File: config.mk
export PLATFORM = asap7
export DESIGN_NAME = sdram_byte_port_flat
export DESIGN_NICKNAME = d
export VERILOG_FILES = /design/src/rtl/sdram_bus_if.sv /design/src/rtl/sdram_byte_port.sv /design/src/flat_wrapper.sv
export SDC_FILE = /design/constraint.sdc
export NUM_CORES = 1
export LEC_CHECK = 0
export BUFFER_PORTS_ARGS = -buffer_cell BUFx2_ASAP7_75t_R
export CAP_MARGIN = 10
export CELL_PAD_IN_SITES_DETAIL_PLACEMENT = 1
export CELL_PAD_IN_SITES_GLOBAL_PLACEMENT = 2
export CORE_UTILIZATION = 30
export CORNER = BC
export CTS_CLUSTER_SIZE = 30
export DETAILED_ROUTE_END_ITERATION = 6
export PLACE_DENSITY = 0.88
export SLEW_MARGIN = 20
export SYNTH_ARGS = -nofsm -noshare
export SYNTH_HDL_FRONTEND = slang
export SYNTH_SLANG_ARGS = --single-unit
File: constraint.sdc
# times in ps, capacitances in fF
create_clock -name clk -period 320 [get_ports clk]
set_input_delay 16 -clock clk [delete_from_list [all_inputs] [get_ports clk]]
set_output_delay 16 -clock clk [all_outputs]
set_load 1 [all_outputs]
File: src/rtl/sdram_bus_if.sv
// ============================================================================
//  Module   : sdram_bus
//  Brief    : Word-wide request/acknowledge bus between a host port and an
//             SDRAM controller.
//  Revision : 1.0
// ============================================================================
`default_nettype none

interface sdram_bus #(
    parameter int AW = 22
) ();
    logic          req;
    logic          ack;
    logic [AW-1:0] address;
    logic [15:0]   data_write;
    logic [15:0]   data_read;
    logic          we;
    logic [1:0]    wm;

    modport master (
        output req, address, data_write, we, wm,
        input  ack, data_read
    );

    modport slave (
        input  req, address, data_write, we, wm,
        output ack, data_read
    );
endinterface

`default_nettype wire

File: src/rtl/sdram_byte_port.sv
// ============================================================================
//  Module   : sdram_byte_port
//  Brief    : Byte-wide host port onto a 16-bit SDRAM request/ack bus.
//             Define SDRAM_BYTE_PORT_CACHE_EN to add a one-word read buffer.
//  Revision : 1.0
// ============================================================================
`default_nettype none

module sdram_byte_port #(
    parameter  int ROW_BITS = 12,
    parameter  int COL_BITS = 8,
    localparam int AW       = ROW_BITS + COL_BITS + 2,
    localparam int BW       = AW + 1
) (
    input  wire logic          clk,
    input  wire logic          reset,
    input  wire logic          rd,
    input  wire logic          wr,
    input  wire logic [BW-1:0] addr,
    input  wire logic [7:0]    wdata,
    input  wire logic          invalidate,
    output logic [7:0]         rdata,
    output logic               rvalid,
    output logic               busy,
    sdram_bus.master           mem
);

    typedef enum logic [1:0] {
        IDLE     = 2'd0,
        WAIT_ACK = 2'd1,
        DONE     = 2'd2
    } state_t;

    state_t        r_state;
    logic          r_req;
    logic          r_we;
    logic          r_sel;
    logic          r_rvalid;
    logic          r_busy;
    logic          r_stale;
    logic [AW-1:0] r_addr;
    logic [15:0]   r_wdata;
    logic [1:0]    r_wm;
    logic [7:0]    r_rdata;

    logic [AW-1:0] w_word;
    logic          w_idle;
    logic          w_hit;
    logic          w_start;

    assign w_word = addr[BW-1:1];
    assign w_idle = (r_state == IDLE) && !r_busy;

`ifdef SDRAM_BYTE_PORT_CACHE_EN
    logic          r_buf_valid;
    logic [AW-1:0] r_buf_tag;
    logic [15:0]   r_buf_word;

    assign w_hit = w_idle && rd && !wr && r_buf_valid && (r_buf_tag == w_word);
`else
    logic w_unused_inval;

    assign w_unused_inval = invalidate;
    assign w_hit          = 1'b0;
`endif

    assign w_start = w_idle && (wr || (rd && !w_hit));

    always_ff @(posedge clk) begin
        if (reset) begin
            r_state  <= IDLE;
            r_req    <= 1'b0;
            r_rvalid <= 1'b0;
            r_busy   <= 1'b0;
            r_rdata  <= 8'h00;
            // An access cut off by reset still owes us one ack; swallow it later.
            r_stale  <= (r_stale || (r_state == WAIT_ACK)) && !mem.ack;
        end else begin
            r_req    <= 1'b0;
            r_rvalid <= 1'b0;
            if (mem.ack && r_stale) begin
                r_stale <= 1'b0;
            end
            case (r_state)
                IDLE: begin
                    if (w_start) begin
                        r_state <= WAIT_ACK;
                        r_req   <= 1'b1;
                        r_busy  <= 1'b1;
                        r_addr  <= w_word;
                        r_we    <= wr;
                        r_sel   <= addr[0];
                        r_wm    <= wr ? (addr[0] ? 2'b01 : 2'b10) : 2'b00;
                        if (wr) begin
                            r_wdata <= {wdata, wdata};
                        end
                    end
`ifdef SDRAM_BYTE_PORT_CACHE_EN
                    if (w_hit) begin
                        r_rvalid <= 1'b1;
                        r_rdata  <= addr[0] ? r_buf_word[15:8] : r_buf_word[7:0];
                    end
`endif
                end
                WAIT_ACK: begin
                    if (mem.ack && !r_stale) begin
                        r_state <= DONE;
                        if (!r_we) begin
                            r_rvalid <= 1'b1;
                            r_rdata  <= r_sel ? mem.data_read[15:8] : mem.data_read[7:0];
                        end
                    end
                end
                DONE: begin
                    r_state <= IDLE;
                    r_busy  <= 1'b0;
                end
                default: r_state <= IDLE;
            endcase
        end
    end

`ifdef SDRAM_BYTE_PORT_CACHE_EN
    always_ff @(posedge clk) begin
        if (reset) begin
            r_buf_valid <= 1'b0;
        end else begin
            if ((r_state == WAIT_ACK) && mem.ack && !r_stale && !r_we) begin
                r_buf_valid <= 1'b1;
                r_buf_tag   <= r_addr;
                r_buf_word  <= mem.data_read;
            end
            // Write-through: keep the buffered copy coherent with the write.
            if (w_idle && wr && r_buf_valid && (r_buf_tag == w_word)) begin
                if (addr[0]) begin
                    r_buf_word[15:8] <= wdata;
                end else begin
                    r_buf_word[7:0] <= wdata;
                end
            end
            if (invalidate) begin
                r_buf_valid <= 1'b0;
            end
        end
    end
`endif

    assign rdata          = r_rdata;
    assign rvalid         = r_rvalid;
    assign busy           = r_busy;
    assign mem.req        = r_req;
    assign mem.address    = r_addr;
    assign mem.data_write = r_wdata;
    assign mem.we         = r_we;
    assign mem.wm         = r_wm;

endmodule

`default_nettype wire
File: src/flat_wrapper.sv
// flat-port wrapper written by rule: the top's interface ports become plain ports
module sdram_byte_port_flat 
#(
    parameter  int ROW_BITS = 12,
    parameter  int COL_BITS = 8,
    localparam int AW       = ROW_BITS + COL_BITS + 2,
    localparam int BW       = AW + 1
)
  (clk, reset, rd, wr, addr, wdata, invalidate, rdata, rvalid, busy, mem_req, mem_address, mem_data_write, mem_we, mem_wm, mem_ack, mem_data_read);
  sdram_bus mem_i ();
  input  wire logic clk;
  input  wire logic reset;
  input  wire logic rd;
  input  wire logic wr;
  input  wire logic [BW-1:0] addr;
  input  wire logic [7:0] wdata;
  input  wire logic invalidate;
  output logic [7:0] rdata;
  output logic rvalid;
  output logic busy;
  output wire logic [$bits(mem_i.req)-1:0] mem_req;
  output wire logic [$bits(mem_i.address)-1:0] mem_address;
  output wire logic [$bits(mem_i.data_write)-1:0] mem_data_write;
  output wire logic [$bits(mem_i.we)-1:0] mem_we;
  output wire logic [$bits(mem_i.wm)-1:0] mem_wm;
  input wire logic [$bits(mem_i.ack)-1:0] mem_ack;
  input wire logic [$bits(mem_i.data_read)-1:0] mem_data_read;
  assign mem_req = mem_i.req;
  assign mem_address = mem_i.address;
  assign mem_data_write = mem_i.data_write;
  assign mem_we = mem_i.we;
  assign mem_wm = mem_i.wm;
  assign mem_i.ack = mem_ack;
  assign mem_i.data_read = mem_data_read;
  sdram_byte_port #(.ROW_BITS(ROW_BITS), .COL_BITS(COL_BITS)) u_core (.clk(clk), .reset(reset), .rd(rd), .wr(wr), .addr(addr), .wdata(wdata), .invalidate(invalidate), .rdata(rdata), .rvalid(rvalid), .busy(busy), .mem(mem_i));
endmodule
## Word-level counts from Yosys, hierarchy flattened

Index checks and enable logic that the tools add are counted.

- Equality and inequality tests: 4
- Reductions and logical operators: 20
- Magnitude comparators: 0
- Bitwise operators: 5
- Divide/modulo/power cells: 0
- Muxes and demuxes: 11
- Shift operators: 0
- Multipliers: 0
- $add $sub $neg: 0

Operators with widths:

| cell | number |
|---|---|
| $mux 8 | 1 |
| $mux 2 | 3 |
| $reduce_and 3->1 | 2 |
| $logic_and 1x1->1 | 5 |
| $mux 1 | 5 |
| $not 1->1 | 5 |
| $pmux 2 s2 | 1 |
| $reduce_and 2->1 | 2 |
| $reduce_and 4->1 | 1 |
| $reduce_bool 2->1 | 2 |
| $logic_not 1->1 | 3 |
| $reduce_or 3->1 | 1 |
| $eq 2x1->1 const B | 1 |
| $eq 2x2->1 const B | 1 |
| $logic_not 2->1 | 1 |
| $logic_or 1x1->1 | 2 |
| $ne 2x1->1 const B | 1 |
| $ne 2x2->1 const B | 1 |
| $pmux 1 s2 | 1 |
| $reduce_or 2->1 | 1 |

- Input bits: 53
- ROM bits: 0
- Register bits after elaboration: 56
- Memory bits (writable): 0
- Latch bits: 0
- Output and inout port bits: 52
- Logic and storage cells: 51
- Memories: 0

## Depth between registers and ports, before layout

Gate-level depths: netlist of the first run.

- Word-level depth: 5
- Depth in mapped cells: 6
- Gate-level depth less buffers: 4

## Worst setup path before layout of the first run

No wires, ideal clock.

- Path kind: register -> register
- Start point: reg u_core.r_state[1]
- End point: reg u_core.r_wdata[12], in the netlist u_core.mem.data_write[12]
- Period minus slack after synthesis: 166.5 ps
- Setup slack: 153.5 ps
- Library setup time: 15.0 ps
- Buffers on the path: 2
- Cell stages (with the launch flop): 7
- Arrival time: 151.5 ps
- Cells stage by stage: DFFHQNx1 > INVx1 > OR5x1 > BUFx2 > BUFx3 > NAND2x1 > OA21x2

- Longest elaborated chain between the ends: 4

RTL lines:

| what | line | RTL |
|---|---|---|
| start: declaration | sdram_byte_port.sv:34 | `state_t r_state;` |
| start signal: assignment | sdram_byte_port.sv:71 | `r_state <= IDLE;` |
| start signal: assignment | sdram_byte_port.sv:87 | `r_state <= WAIT_ACK;` |
| start signal: assignment | sdram_byte_port.sv:107 | `r_state <= DONE;` |
| $logic_not 2->1 (*) | sdram_byte_port.sv:52, sdram_byte_port.sv:84 |  |
| $logic_and 1x1->1 | sdram_byte_port.sv:52 | `assign w_idle = (r_state == IDLE) && !r_busy;` |
| $logic_and 1x1->1 | sdram_byte_port.sv:67 | `assign w_start = w_idle && (wr \|\| (rd && !w_hit));` |
| $reduce_and 4->1 (no source line) (*) | n/a |  |
| end signal: assignment | sdram_byte_port.sv:95 | `r_wdata <= {wdata, wdata};` |
| end: declaration | sdram_byte_port.sv:42 | `logic [15:0] r_wdata;` |

Mark *: on every way between the ends. The rest lies on a longest branch, timed or not.
A chain may end at the register's enable or synchronous reset.

## Worst setup path after layout of the first run

- Start point: reg u_core.r_state[1]
- End point: reg u_core.r_addr[13], in the netlist u_core.mem.address[13]

- Longest elaborated chain between the ends: 4

RTL lines:

| what | line | RTL |
|---|---|---|
| $logic_not 2->1 (*) | sdram_byte_port.sv:52, sdram_byte_port.sv:84 |  |
| $logic_and 1x1->1 | sdram_byte_port.sv:52 |  |
| $logic_and 1x1->1 | sdram_byte_port.sv:67 |  |
| $reduce_and 3->1 (no source line) (*) | n/a |  |
| end signal: assignment | sdram_byte_port.sv:90 | `r_addr <= w_word;` |
| end: declaration | sdram_byte_port.sv:41 | `logic [AW-1:0] r_addr;` |

Marked as above.

==> results.ini, run 1 <==
[timing]
maxSlewViolCount=0
slew_headroom_pct=66.3
fin_worst_skew_ps=5.19
worst_slack_ps=106
worst_pin_slew_ps=108
hold-worst-slack_ps=3.20
period_share_pct=66.9
fin_crit_ps=214
fmax_mhz=4670
rsz0062_at_grt=false
setup_viol=0
report.final.hold_viol_count=0
tns_ps=0

[critical_path]
start_kind=flip-flop
critPathTopFamily=buffers and inverters
cp_data_required_time_ps=353
arrival_ps=247
path_class=reg -> reg
critPathBufInv=3
reg2reg_from=u_core.r_state[1]$_SDFFE_PP0P_
crit_chain=INVx1 > OR5x1 > BUFx3 > INVx2 > AO21x2
rr_worst_depth=5
cpPeakStageDelay_ps=46
crit_start=u_core.r_state[1]$_SDFFE_PP0P_
path_max_fanout=30
cp_slowest_cell=DFFHQNx1
crit_path_end_kind=flip-flop
cp.depth=5

[detailed_routing]
final_antenna_net_count=0
wl_per_cell_um=1.48
route.vias.total=2375
drc=0
wl_m2_um=256
m4_length_um=53
wl_m3_um=319
drt_first_pass_iters=4
drt-vias-per-instance=5.15
routed_wl_um=680
drt_iter0_markers=27

[power_and_ir_drop]
cellPowerDensity_nw_per_um2=24100
internal-power_mw=0.732
switchingPower_mw=0.292
switching_share_pct=28.5
p_comb_share_pct=43.0
p_leak_nw=25.2
pwr-share-clk_pct=15.3
p_seq_share_pct=41.7
ir_drop_mv=5.51

[global_route]
grt-ovfl-total=0
grt_usage_pct=6.34
top_usage_layer=M3
use_m2_pct=12.5
use_m4_pct=2.44
grt_max_degree=31
grt_pass1_wl_mm=1.13
grtUsagem3_pct=13.4
grt_pass1_vias=2500

[placement]
port_buffers=103
dp.cells=385
globalplace.congestion=0.493
place_ws_ps=110
place_hpwl_um=469

[cts]
cts-root-buf=BUFx2
cts.sinks=48
clkTransAtPathRegs_ps=30
clockBufferDepth=2
postCtsHoldBufs=68
cts_buffers=5
postCtsSetupRepairBufs=0
clock_latency_ps=42
cts_tree=built
h-tree-depth=2
cts_resized=0

[logic_synthesis]
synth_xor_area_share_pct=0
synth_area_um2=28.4
yosys.area.top_type=DFFHQNx1
yosys_warnings=1
ys_seq_area_share_pct=49.2
synthesis.nets=283
synthTopCellsByArea=DFFHQNx1 (49%), AND2x2 (9.2%), INVx1 (7.4%), AO21x1 (6.5%), NAND2x1 (5.8%)
yosys.area_share.simple_pct=18.4
synth_compound_area_share_pct=19.0
synth_comb_area_leader=compound AO/OA/AOI/OAI gates
ys_types=20
yosys.area.top_type_share_pct=49.2
synth_adder_area_share_pct=0
ys_seq_elements=48
synth_cells=230
synth.avg_cell_area_um2=0.124

[outcome]
status=finished clean

[layout]
antennaDiodeCount=0
area_growth_pct=49.6
nNetsFinal=444
fillers=667
stdcell_count=461
drive_above_1_share_pct=61.9

[worst_hold_path]
worstHoldPathCells=4
hp-class=in -> reg
holdCritStartpoint=mem_ack

[floorplan]
row_count=35
start_util_pct=31.1
die_y_um=11.7
core_um2=91.3
io_pins=105
dieArea_um2=138
die_x_um=11.7

[run]
drv_cap=0

cell usage in the layout (no fill, tap or decap):
cell / n
NAND2x1: 19
AOI21x1: 3
OAI21x1: 1
OR5x1: 2
AND2x2: 30
INVx1: 48
OR4x1: 1
BUFx12: 1
INVx2: 2
AO21x2: 10
BUFx3: 1
AO21x1: 21
OR3x1: 2
OA211x2: 9
NOR2x1: 2
BUFx24: 1
BUFx2: 177
AND3x1: 2
DFFHQNx1: 48
OA21x2: 10
OR2x2: 1
power groups by stage:
| stage | clock (mW) | sequential, mW | combinational, mW |
|---|---|---|---|
| 4_1_cts | 0.162 | 0.428 | 0.443 |
| 6_report | 0.157 | 0.427 | 0.440 |
| 2_1_floorplan | 0 | 0.428 | 0.309 |
| 3_5_place_dp | 0 | 0.438 | 0.420 |
| 5_1_grt | 0.167 | 0.433 | 0.468 |
| 3_3_place_gp | 0 | 0.437 | 0.416 |
synth_stat cells, drive strengths merged:
library cell,n
NOR2,2
OR5,2
OA21,10
NAND2,19
OA211,9
AND2,30
AOI21,3
INV,50
DFFHQN,48
OR4,1
OAI21,1
OR2,1
AND3,2
OR3,2
AO21,31
BUF,19
worst reg2reg max path: stages, from the launching register on:
cell,delay [ps]
DFFHQNx1,46
INVx1,14
OR5x1,32
BUFx3,28
INVx2,52
AO21x2,34
metrics by stage:
step                utilization, %  total power, mW  cell area (µm²)
floorplan                        -            0.737             28.4
global placement              39.9            0.853             36.5
detailed placement            39.9            0.858             36.5
finish                        46.6             1.02             42.5
global route                  46.6             1.07             42.5
CTS                           46.5             1.03             42.5
sequential cells by signal, indices dropped and copies added (netlist names):
register               cells
u_core.mem.wm              2
u_core.mem.data_write      8
u_core.r_stale             1
u_core.busy                1
u_core.rdata               8
u_core.mem.req             1
u_core.mem.address        22
u_core.rvalid              1
u_core.r_state             2
u_core.mem.we              1
u_core.r_sel               1
path summary, 6_finish.rpt:
path	endpoint	slack, ps
worst max-delay path	u_core.mem.address[13]$_DFFE_PP_	106
worst max register to register	u_core.mem.address[13]$_DFFE_PP_	106
worst min-delay path	u_core.r_stale$_SDFFCE_PN0P_	3
worst min register to register	u_core.mem.wm[1]$_SDFFCE_PN0P_	37
cell families after synthesis:
kind of cell / Yosys count
buffers and inverters: 69
AND/OR/NAND/NOR: 59
AO/OA/AOI/OAI: 54
flip-flops: 48
metal layers:
metal | vias up | share of wire, %
M2 | 1171 | 38
M7 | - | 0
M1 | 1016 | -
M6 | 0 | 0
M5 | 0 | 7.4
M3 | 124 | 47
M4 | 64 | 7.8
area by class of cell:
type	instances	area [µm²]	area share, %
multi-input combinational	113	10.6	25.0
sequential	48	14.0	32.9
inverter	50	2.22	5.21
timing repair buffer	173	12.6	29.7
tap	70	2.04	4.80
clock buffer	7	1.04	2.43
No activity file was read; power rests on OpenSTA's default activity.
==> inputs of run 2 (changes only) <==
--- a/config.mk
+++ b/config.mk
@@ -5,15 +5,16 @@
 export SDC_FILE = /design/constraint.sdc
 export NUM_CORES = 1
 export LEC_CHECK = 0
+export ABC_AREA = 1
 export BUFFER_PORTS_ARGS = -buffer_cell BUFx2_ASAP7_75t_R
 export CAP_MARGIN = 10
 export CELL_PAD_IN_SITES_DETAIL_PLACEMENT = 1
 export CELL_PAD_IN_SITES_GLOBAL_PLACEMENT = 2
-export CORE_UTILIZATION = 30
+export CORE_UTILIZATION = 27
 export CORNER = BC
 export CTS_CLUSTER_SIZE = 30
 export DETAILED_ROUTE_END_ITERATION = 6
-export PLACE_DENSITY = 0.88
+export PLACE_DENSITY = 0.8
 export SLEW_MARGIN = 20
 export SYNTH_ARGS = -nofsm -noshare
 export SYNTH_HDL_FRONTEND = slang
==> constraint.sdc (replaced) <==
# times in ps, capacitances in fF
create_clock -name clk -period 185 [get_ports clk]
set_input_delay 9.25 -clock clk [delete_from_list [all_inputs] [get_ports clk]]
set_output_delay 9.25 -clock clk [all_outputs]
set_load 1 [all_outputs]
==> run 2 against run 1 <==
Compared with the run above:
- area after synthesis is 16% higher
- via count up 11%
- combinational power grew 73%
- total power up 76%
- clock skew shrank 2.6 ps
- setup slack lost 97 ps
- critical path depth rose by 1
- synthesized cell count rose by 12%
==> results.ini, run 2 <==
[critical_path]
crit_chain=NAND2x1 > NOR3x2 > BUFx3 > NAND2x2 > OAI21x1 > BUFx2  ; was INVx1 > OR5x1 > BUFx3 > INVx2 > AO21x2
rr_worst_depth=6  ; was 5
cp_slowest_cell=DFFHQNx1  ; unchanged
rr_endpoint=u_core.mem.wm[1]$_SDFFCE_PN0P_  ; was u_core.mem.address[13]$_DFFE_PP_
start_kind=flip-flop  ; unchanged
path_class=reg -> reg  ; unchanged
arrival_ps=221  ; was 247 ps
reg2reg_from=u_core.r_state[1]$_SDFFE_PP0P_  ; unchanged
cp_data_required_time_ps=230  ; was 353 ps
rrSetupSlack_ps=9  ; was 106 ps
crit_path_end_kind=flip-flop  ; unchanged
path_max_fanout=10  ; was 30
cpPeakStageDelay_ps=48  ; was 46 ps

[timing]
fin_crit_ps=176  ; was 214 ps
maxSlewViolCount=0  ; unchanged
period_share_pct=95.1  ; was 66.9%
slew_headroom_pct=77.0  ; was 66.3%
setup_viol=0  ; unchanged
worst_pin_slew_ps=73.6  ; was 108 ps
report.final.hold_viol_count=0  ; unchanged
fin_worst_skew_ps=2.55  ; was 5.19 ps
tns_ps=0  ; unchanged
fmax_mhz=5680  ; was 4670 MHz
rsz0062_at_grt=false  ; unchanged

[detailed_routing]
routed_wl_um=751  ; was 680 µm
drt_first_pass_iters=3  ; was 4
drt_iter0_markers=18  ; was 27
final_antenna_net_count=0  ; unchanged
m4_length_um=81  ; was 53 µm
wl_m3_um=358  ; was 319 µm
route.vias.total=2648  ; was 2375
drt-vias-per-instance=5.02  ; was 5.15
wl_per_cell_um=1.43  ; was 1.48 µm
drc=0  ; unchanged
wl_m2_um=265  ; was 256 µm

[global_route]
grt_pass1_vias=2852  ; was 2500
grt_max_degree=18  ; was 31
grt-ovfl-total=0  ; unchanged
grt_usage_pct=5.64  ; was 6.34%
grt_pass1_wl_mm=1.23  ; was 1.13 mm

[cts]
postCtsSetupRepairBufs=0  ; unchanged
clockBufferDepth=2  ; unchanged
cts_tree=built  ; unchanged
cts_resized=0  ; unchanged
cts.sinks=48  ; unchanged
clock_latency_ps=43  ; was 42 ps
h-tree-depth=2  ; unchanged
cts_buffers=5  ; unchanged
cts-root-buf=BUFx4  ; was BUFx2
clkTransAtPathRegs_ps=22  ; was 30 ps
postCtsHoldBufs=85  ; was 68

[logic_synthesis]
synthesis.nets=311  ; was 283
yosys.area.top_type=DFFHQNx1  ; unchanged
synthTopCellsByArea=DFFHQNx1 (42%), OAI21x1 (18%), NAND2x1 (14%), INVx1 (7.4%), NAND3x1 (3.9%)  ; was DFFHQNx1 (49%), AND2x2 (9.2%), INVx1 (7.4%), AO21x1 (6.5%), NAND2x1 (5.8%)
synthTopCellsByCount=INVx1 (56), NAND2x1 (51), OAI21x1 (50)  ; was DFFHQNx1 (48), INVx1 (48), AND2x2 (30)
yosysMostFrequentCell=INVx1
yosys_warnings=1  ; unchanged
synth_cells=258  ; was 230
synthArstFlopShare_pct=0  ; unchanged
ys_seq_elements=48  ; unchanged
synth_area_um2=33.0  ; was 28.4 µm²
ys_seq_area_share_pct=42.4  ; was 49.2%
synth.avg_cell_area_um2=0.128  ; was 0.124 µm²
ys_types=20  ; unchanged
yosys.area.top_type_share_pct=42.4  ; was 49.2%
synth_ff_type=DFFHQNx1  ; unchanged

[floorplan]
start_util_pct=27.7  ; was 31.1%
dieArea_um2=170  ; was 138 µm²
row_count=40  ; was 35
core_um2=119  ; was 91.3 µm²
die_y_um=13.1  ; was 11.7 µm
io_pins=105  ; unchanged
die_x_um=13.1  ; was 11.7 µm

[layout]
final_cell_mix=BUFx2 (191), INVx1 (56), NAND2x1 (51), OAI21x1 (50), DFFHQNx1 (48)  ; was BUFx2 (177), INVx1 (48), DFFHQNx1 (48), AND2x2 (30), AO21x1 (21)
area_growth_pct=49.5  ; was 49.6%
ff_latch_area_um2=14.0  ; unchanged
final_common_cell=BUFx2  ; unchanged
fillers=824  ; was 667
nNetsFinal=499  ; was 444
design_area_um2=49.3  ; was 42.5 µm²
stdcell_count=527  ; was 461
drive_above_1_share_pct=48.8  ; was 61.9%
multi_input_area_um2=14.5  ; was 10.6 µm²
largest_reg_flops=22  ; unchanged
antennaDiodeCount=0  ; unchanged

[worst_hold_path]
holdCritStartpoint=addr[16]  ; was mem_ack
worstHoldPathCells=5  ; was 4
hp-class=in -> reg  ; unchanged
whs_endpoint=u_core.mem.address[15]$_DFFE_PP_  ; was u_core.r_stale$_SDFFCE_PN0P_

[placement]
place_hpwl_um=541  ; was 469 µm
dp.cells=432  ; was 385
globalplace.congestion=0.491  ; was 0.493
port_buffers=103  ; unchanged
place_area_um2=41.9  ; was 36.5 µm²

[power_and_ir_drop]
pwr-share-clk_pct=15.9  ; was 15.3%
switchingPower_mw=0.619  ; was 0.292 mW
cellPowerDensity_nw_per_um2=36500  ; was 24100 nW/µm²
p_leak_nw=28.1  ; was 25.2 nW
p_comb_share_pct=42.3  ; was 43.0%
ir_drop_mv=16.3  ; was 5.51 mV
switching_share_pct=34.4  ; was 28.5%
p_seq_share_pct=41.8  ; was 41.7%
internal-power_mw=1.18  ; was 0.732 mW

[outcome]
status=finished clean  ; unchanged

[run]
drv_cap=0  ; unchanged

[run 2: cell types whose count changed after synthesis, moves of 4 or more]
cell     delta
AO21x2     -10
AO21x1     -19
NAND2x2     +4
INVx1       +8
AND2x2     -28
OA211x2     -9
OA21x2      -9
NAND3x1     +8
AOI21x1     +6
OAI21x1    +49
NAND2x1    +32
[run 2: through the flow]
stage	hold slack [ps]	worst slack, ps	util (%)	power (mW)
after floorplan	3.98	33.8	-	1.25
after global placement	17.2	14.5	35.2	1.47
after detailed placement	17.3	12.8	35.2	1.48
after CTS	0.276	7.73	41.3	1.82
after global routing	0.0191	0.300	41.5	1.88
final	0.485	9.07	41.5	1.80
[run 2: worst max-delay path: cells and delay by family, from the launching register on]
family | cells | cell delay (ps)
flops | 1 | 48
compound gates | 1 | 8
buf+inv | 2 | 46
simple gates | 3 | 71
[run 2: how the worst max path moves through the flow]
stage                                   start                             end  slack [ps]  cells after the start
6_report       u_core.r_state[1]$_SDFFE_PP0P_  u_core.mem.wm[1]$_SDFFCE_PN0P_           9                      6
2_1_floorplan    u_core.r_stale$_SDFFCE_PN0P_    u_core.rdata[0]$_SDFFE_PP0P_          34                      5
5_1_grt        u_core.r_state[1]$_SDFFE_PP0P_  u_core.mem.wm[1]$_SDFFCE_PN0P_         0.3                      6
3_3_place_gp   u_core.r_state[1]$_SDFFE_PP0P_         u_core.mem.we$_DFFE_PP_          15                      5
4_1_cts        u_core.r_state[1]$_SDFFE_PP0P_  u_core.mem.wm[1]$_SDFFCE_PN0P_           8                      6
3_5_place_dp   u_core.r_state[1]$_SDFFE_PP0P_         u_core.mem.we$_DFFE_PP_          13                      5
[run 2: cells by family (layout without fill, tap and decap cells)]
family | Yosys count | in the layout | share of synthesized area, %
buffers and inverters | 76 | 265 | 13.7
AND/OR/NAND/NOR | 72 | 72 | 22.2
AO/OA/AOI/OAI | 62 | 62 | 21.7
flip-flops | 48 | 48 | 42.4
[run 2: final cells by class]
class | count | area share, %
timing repair buffer | 200 | 30.1
multi-input combinational | 134 | 29.4
sequential | 48 | 28.4
inverter | 57 | 5.14
tap | 80 | 4.73
clock buffer | 8 | 2.30
[run 2: layer usage]
metal / share of wire [%] / global-route usage (%)
M4: 11 / 2.83
M2: 35 / 10.6
M7: 0 / 0
M6: 0 / 0
M5: 6.3 / 2.58
M3: 48 / 11.6
[run 2: power by group through the flow]
| stage | clock network (mW) | logic, mW | registers, mW |
|---|---|---|---|
| 2_1_floorplan | 0 | 0.493 | 0.762 |
| 3_3_place_gp | 0 | 0.700 | 0.769 |
| 3_5_place_dp | 0 | 0.706 | 0.772 |
| 4_1_cts | 0.294 | 0.772 | 0.754 |
| 5_1_grt | 0.305 | 0.812 | 0.763 |
| 6_report | 0.287 | 0.763 | 0.753 |
==> inputs of run 3 (changes only) <==
--- a/config.mk
+++ b/config.mk
@@ -10,11 +10,12 @@
 export CAP_MARGIN = 10
 export CELL_PAD_IN_SITES_DETAIL_PLACEMENT = 1
 export CELL_PAD_IN_SITES_GLOBAL_PLACEMENT = 2
-export CORE_UTILIZATION = 27
+export CORE_UTILIZATION = 28
 export CORNER = BC
+export CTS_BUF_LIST = BUFx8_ASAP7_75t_R
 export CTS_CLUSTER_SIZE = 30
 export DETAILED_ROUTE_END_ITERATION = 6
-export PLACE_DENSITY = 0.8
+export PLACE_DENSITY = 0.82
 export SLEW_MARGIN = 20
 export SYNTH_ARGS = -nofsm -noshare
 export SYNTH_HDL_FRONTEND = slang
==> run 3 against run 2 <==
Compared with the run above:
- maximum frequency grew 13%
- critical endpoint is now u_core.mem.address[3]$_DFFE_PP_
- utilization up 0.89 points
- highest routed layer unchanged
- critical path depth is 1 lower
- routed wire length fell by 2.1%
- worst hold slack gained 0.80 ps
==> results.ini, run 3 (synthesized netlist as in run 2, its figures left out) <==
[outcome]
status=finished clean  ; unchanged

[critical_path]
cpPeakStageDelay_ps=47  ; was 48 ps
start_kind=flip-flop  ; unchanged
rr_worst_depth=5  ; was 6
path_max_fanout=17  ; was 10
arrival_ps=191  ; was 221 ps
critPathTopFamily=simple AND/OR/NAND/NOR gates  ; unchanged
crit_path_end_kind=flip-flop  ; unchanged
cp_data_required_time_ps=220  ; was 230 ps
cp_slowest_cell=DFFHQNx1  ; unchanged
crit_chain=NAND2x1 > NOR3x2 > BUFx3 > NAND2x1 > OAI21x1  ; was NAND2x1 > NOR3x2 > BUFx3 > NAND2x2 > OAI21x1 > BUFx2
rrSetupSlack_ps=29  ; was 9 ps
cpMostUsedCell=NAND2x1
reg2reg_from=u_core.r_state[1]$_SDFFE_PP0P_  ; unchanged
critPathBufInv=1  ; was 2
path_class=reg -> reg  ; unchanged
rr_endpoint=u_core.mem.address[3]$_DFFE_PP_  ; was u_core.mem.wm[1]$_SDFFCE_PN0P_

[timing]
maxSlewViolCount=0  ; unchanged
report.final.hold_viol_count=0  ; unchanged
period_share_pct=84.4  ; was 95.1%
fin_worst_skew_ps=1.83  ; was 2.55 ps
fmax_mhz=6410  ; was 5680 MHz
setup_viol=0  ; unchanged
tns_ps=0  ; unchanged
slew_headroom_pct=77.7  ; was 77.0%
rsz0062_at_grt=false  ; unchanged
fin_crit_ps=156  ; was 176 ps
worst_pin_slew_ps=71.5  ; was 73.6 ps

[power_and_ir_drop]
p_leak_nw=27.3  ; was 28.1 nW
cellPowerDensity_nw_per_um2=37000  ; was 36500 nW/µm²
ir_drop_mv=13.2  ; was 16.3 mV

[cts]
cts.sinks=48  ; unchanged
clkTransAtPathRegs_ps=13  ; was 22 ps
cts_tree=built  ; unchanged
cts-root-buf=BUFx8  ; was BUFx4
postCtsSetupRepairBufs=0  ; unchanged
h-tree-depth=2  ; unchanged
cts_resized=0  ; unchanged
clock_latency_ps=37  ; was 43 ps
cts_buffers=5  ; unchanged
clockBufferDepth=2  ; unchanged

[floorplan]
die_y_um=12.9  ; was 13.1 µm
io_pins=105  ; unchanged
start_util_pct=29.0  ; was 27.7%
row_count=39  ; was 40
dieArea_um2=165  ; was 170 µm²
die_x_um=12.9  ; was 13.1 µm
core_um2=114  ; was 119 µm²

[placement]
place_hpwl_um=534  ; was 541 µm
globalplace.congestion=0.488  ; was 0.491
port_buffers=103  ; unchanged

[detailed_routing]
m4_length_um=80  ; was 81 µm
drt-vias-per-instance=5.08  ; was 5.02
wl_m2_um=275  ; was 265 µm
highest_layer=M5  ; unchanged
wl_per_cell_um=1.44  ; was 1.43 µm
route.vias.total=2598  ; was 2648
drt_iter0_markers=40  ; was 18
drc=0  ; unchanged
routed_wl_um=735  ; was 751 µm
final_antenna_net_count=0  ; unchanged
wl_m3_um=333  ; was 358 µm
drt_first_pass_iters=3  ; unchanged

[layout]
final_util_pct=42.4  ; was 41.5%
final_cell_mix=BUFx2 (178), INVx1 (58), NAND2x1 (51), OAI21x1 (50), DFFHQNx1 (48)  ; was BUFx2 (191), INVx1 (56), NAND2x1 (51), OAI21x1 (50), DFFHQNx1 (48)
area_growth_pct=46.0  ; was 49.5%
drive_above_1_share_pct=46.7  ; was 48.8%
antennaDiodeCount=0  ; unchanged
final_common_cell=BUFx2  ; unchanged
fillers=798  ; was 824
multi_input_area_um2=14.5  ; unchanged
nNetsFinal=485  ; was 499
largest_reg_flops=22  ; unchanged
ff_latch_area_um2=14.0  ; unchanged

[global_route]
grt_max_degree=29  ; was 18
grt_usage_pct=5.68  ; was 5.64%
grt-ovfl-total=0  ; unchanged
grt_pass1_wl_mm=1.22  ; was 1.23 mm
grt_pass1_vias=2782  ; was 2852

[worst_hold_path]
holdCritStartpoint=wdata[2]  ; was addr[16]
whs_endpoint=u_core.mem.data_write[10]$_DFFE_PP_  ; was u_core.mem.address[15]$_DFFE_PP_
hp-class=in -> reg  ; unchanged
worstHoldPathCells=4  ; was 5

[run]
drv_cap=0  ; unchanged

[run 3: cell types whose count changed in the layout (fill, tap and decap cells not counted), sizes merged]
cell / before / now
BUF: 208 / 192
INV: 57 / 59
[run 3: cell type report]
type,count,area share (%)
Inverter,57,5.27
Clock buffer,6,2.18
Clock inverter,2,0.182
Tap cell,78,4.72
Multi-Input combinational cell,134,30.1
Timing Repair Buffer,186,28.5
Sequential cell,48,29.1
[run 3: worst max path at each step]
stage	startpoint	endpoint	slack, ps	depth (start not counted)
2_1_floorplan	u_core.r_stale$_SDFFCE_PN0P_	u_core.rdata[0]$_SDFFE_PP0P_	34	5
3_3_place_gp	u_core.r_state[1]$_SDFFE_PP0P_	u_core.mem.we$_DFFE_PP_	23	5
3_5_place_dp	u_core.r_state[1]$_SDFFE_PP0P_	u_core.mem.address[3]$_DFFE_PP_	23	5
4_1_cts	u_core.r_state[1]$_SDFFE_PP0P_	u_core.mem.address[3]$_DFFE_PP_	28	5
5_1_grt	u_core.r_state[1]$_SDFFE_PP0P_	u_core.mem.address[3]$_DFFE_PP_	22	5
6_report	u_core.r_state[1]$_SDFFE_PP0P_	u_core.mem.address[3]$_DFFE_PP_	29	5
[run 3: layer usage]
metal,vias up,global-route usage (%)
M1,1117,-
M2,1291,11.5
M3,137,11.1
M4,53,2.97
M5,0,2.30
M6,0,0
M7,-,0
[run 3: per-stage QoR]
stage	std cells	worst slack, ps	power [mW]	area (µm²)	hold WS [ps]
floorplan	258	33.8	1.25	33.0	3.98
global placement	428	23.0	1.46	41.6	16.9
detailed placement	428	22.7	1.47	41.6	17.2
CTS	511	28.5	1.81	48.2	0.171
global route	511	22.4	1.86	48.2	0.285
finish	511	28.9	1.78	48.2	1.29
[run 3: report_power, final]
group	switching [mW]	internal [mW]	total (mW)
Clock	0.129	0.150	0.278
Combinational	0.394	0.357	0.751
Sequential	0.0927	0.662	0.755
[run 3: timing repair]
| item | 4_1_cts | 5_1_grt |
|---|---|---|
| hold endpoints to repair | 46 | 0 |
| hold buffers | 75 | 0 |
| endpoints found under the setup margin | 0 | 0 |
[run 3: tightest hold or removal path, delay by kind of cell]
family                 cells  cell delay [ps]
buffers and inverters      2               23
AND/OR/NAND/NOR            2               17
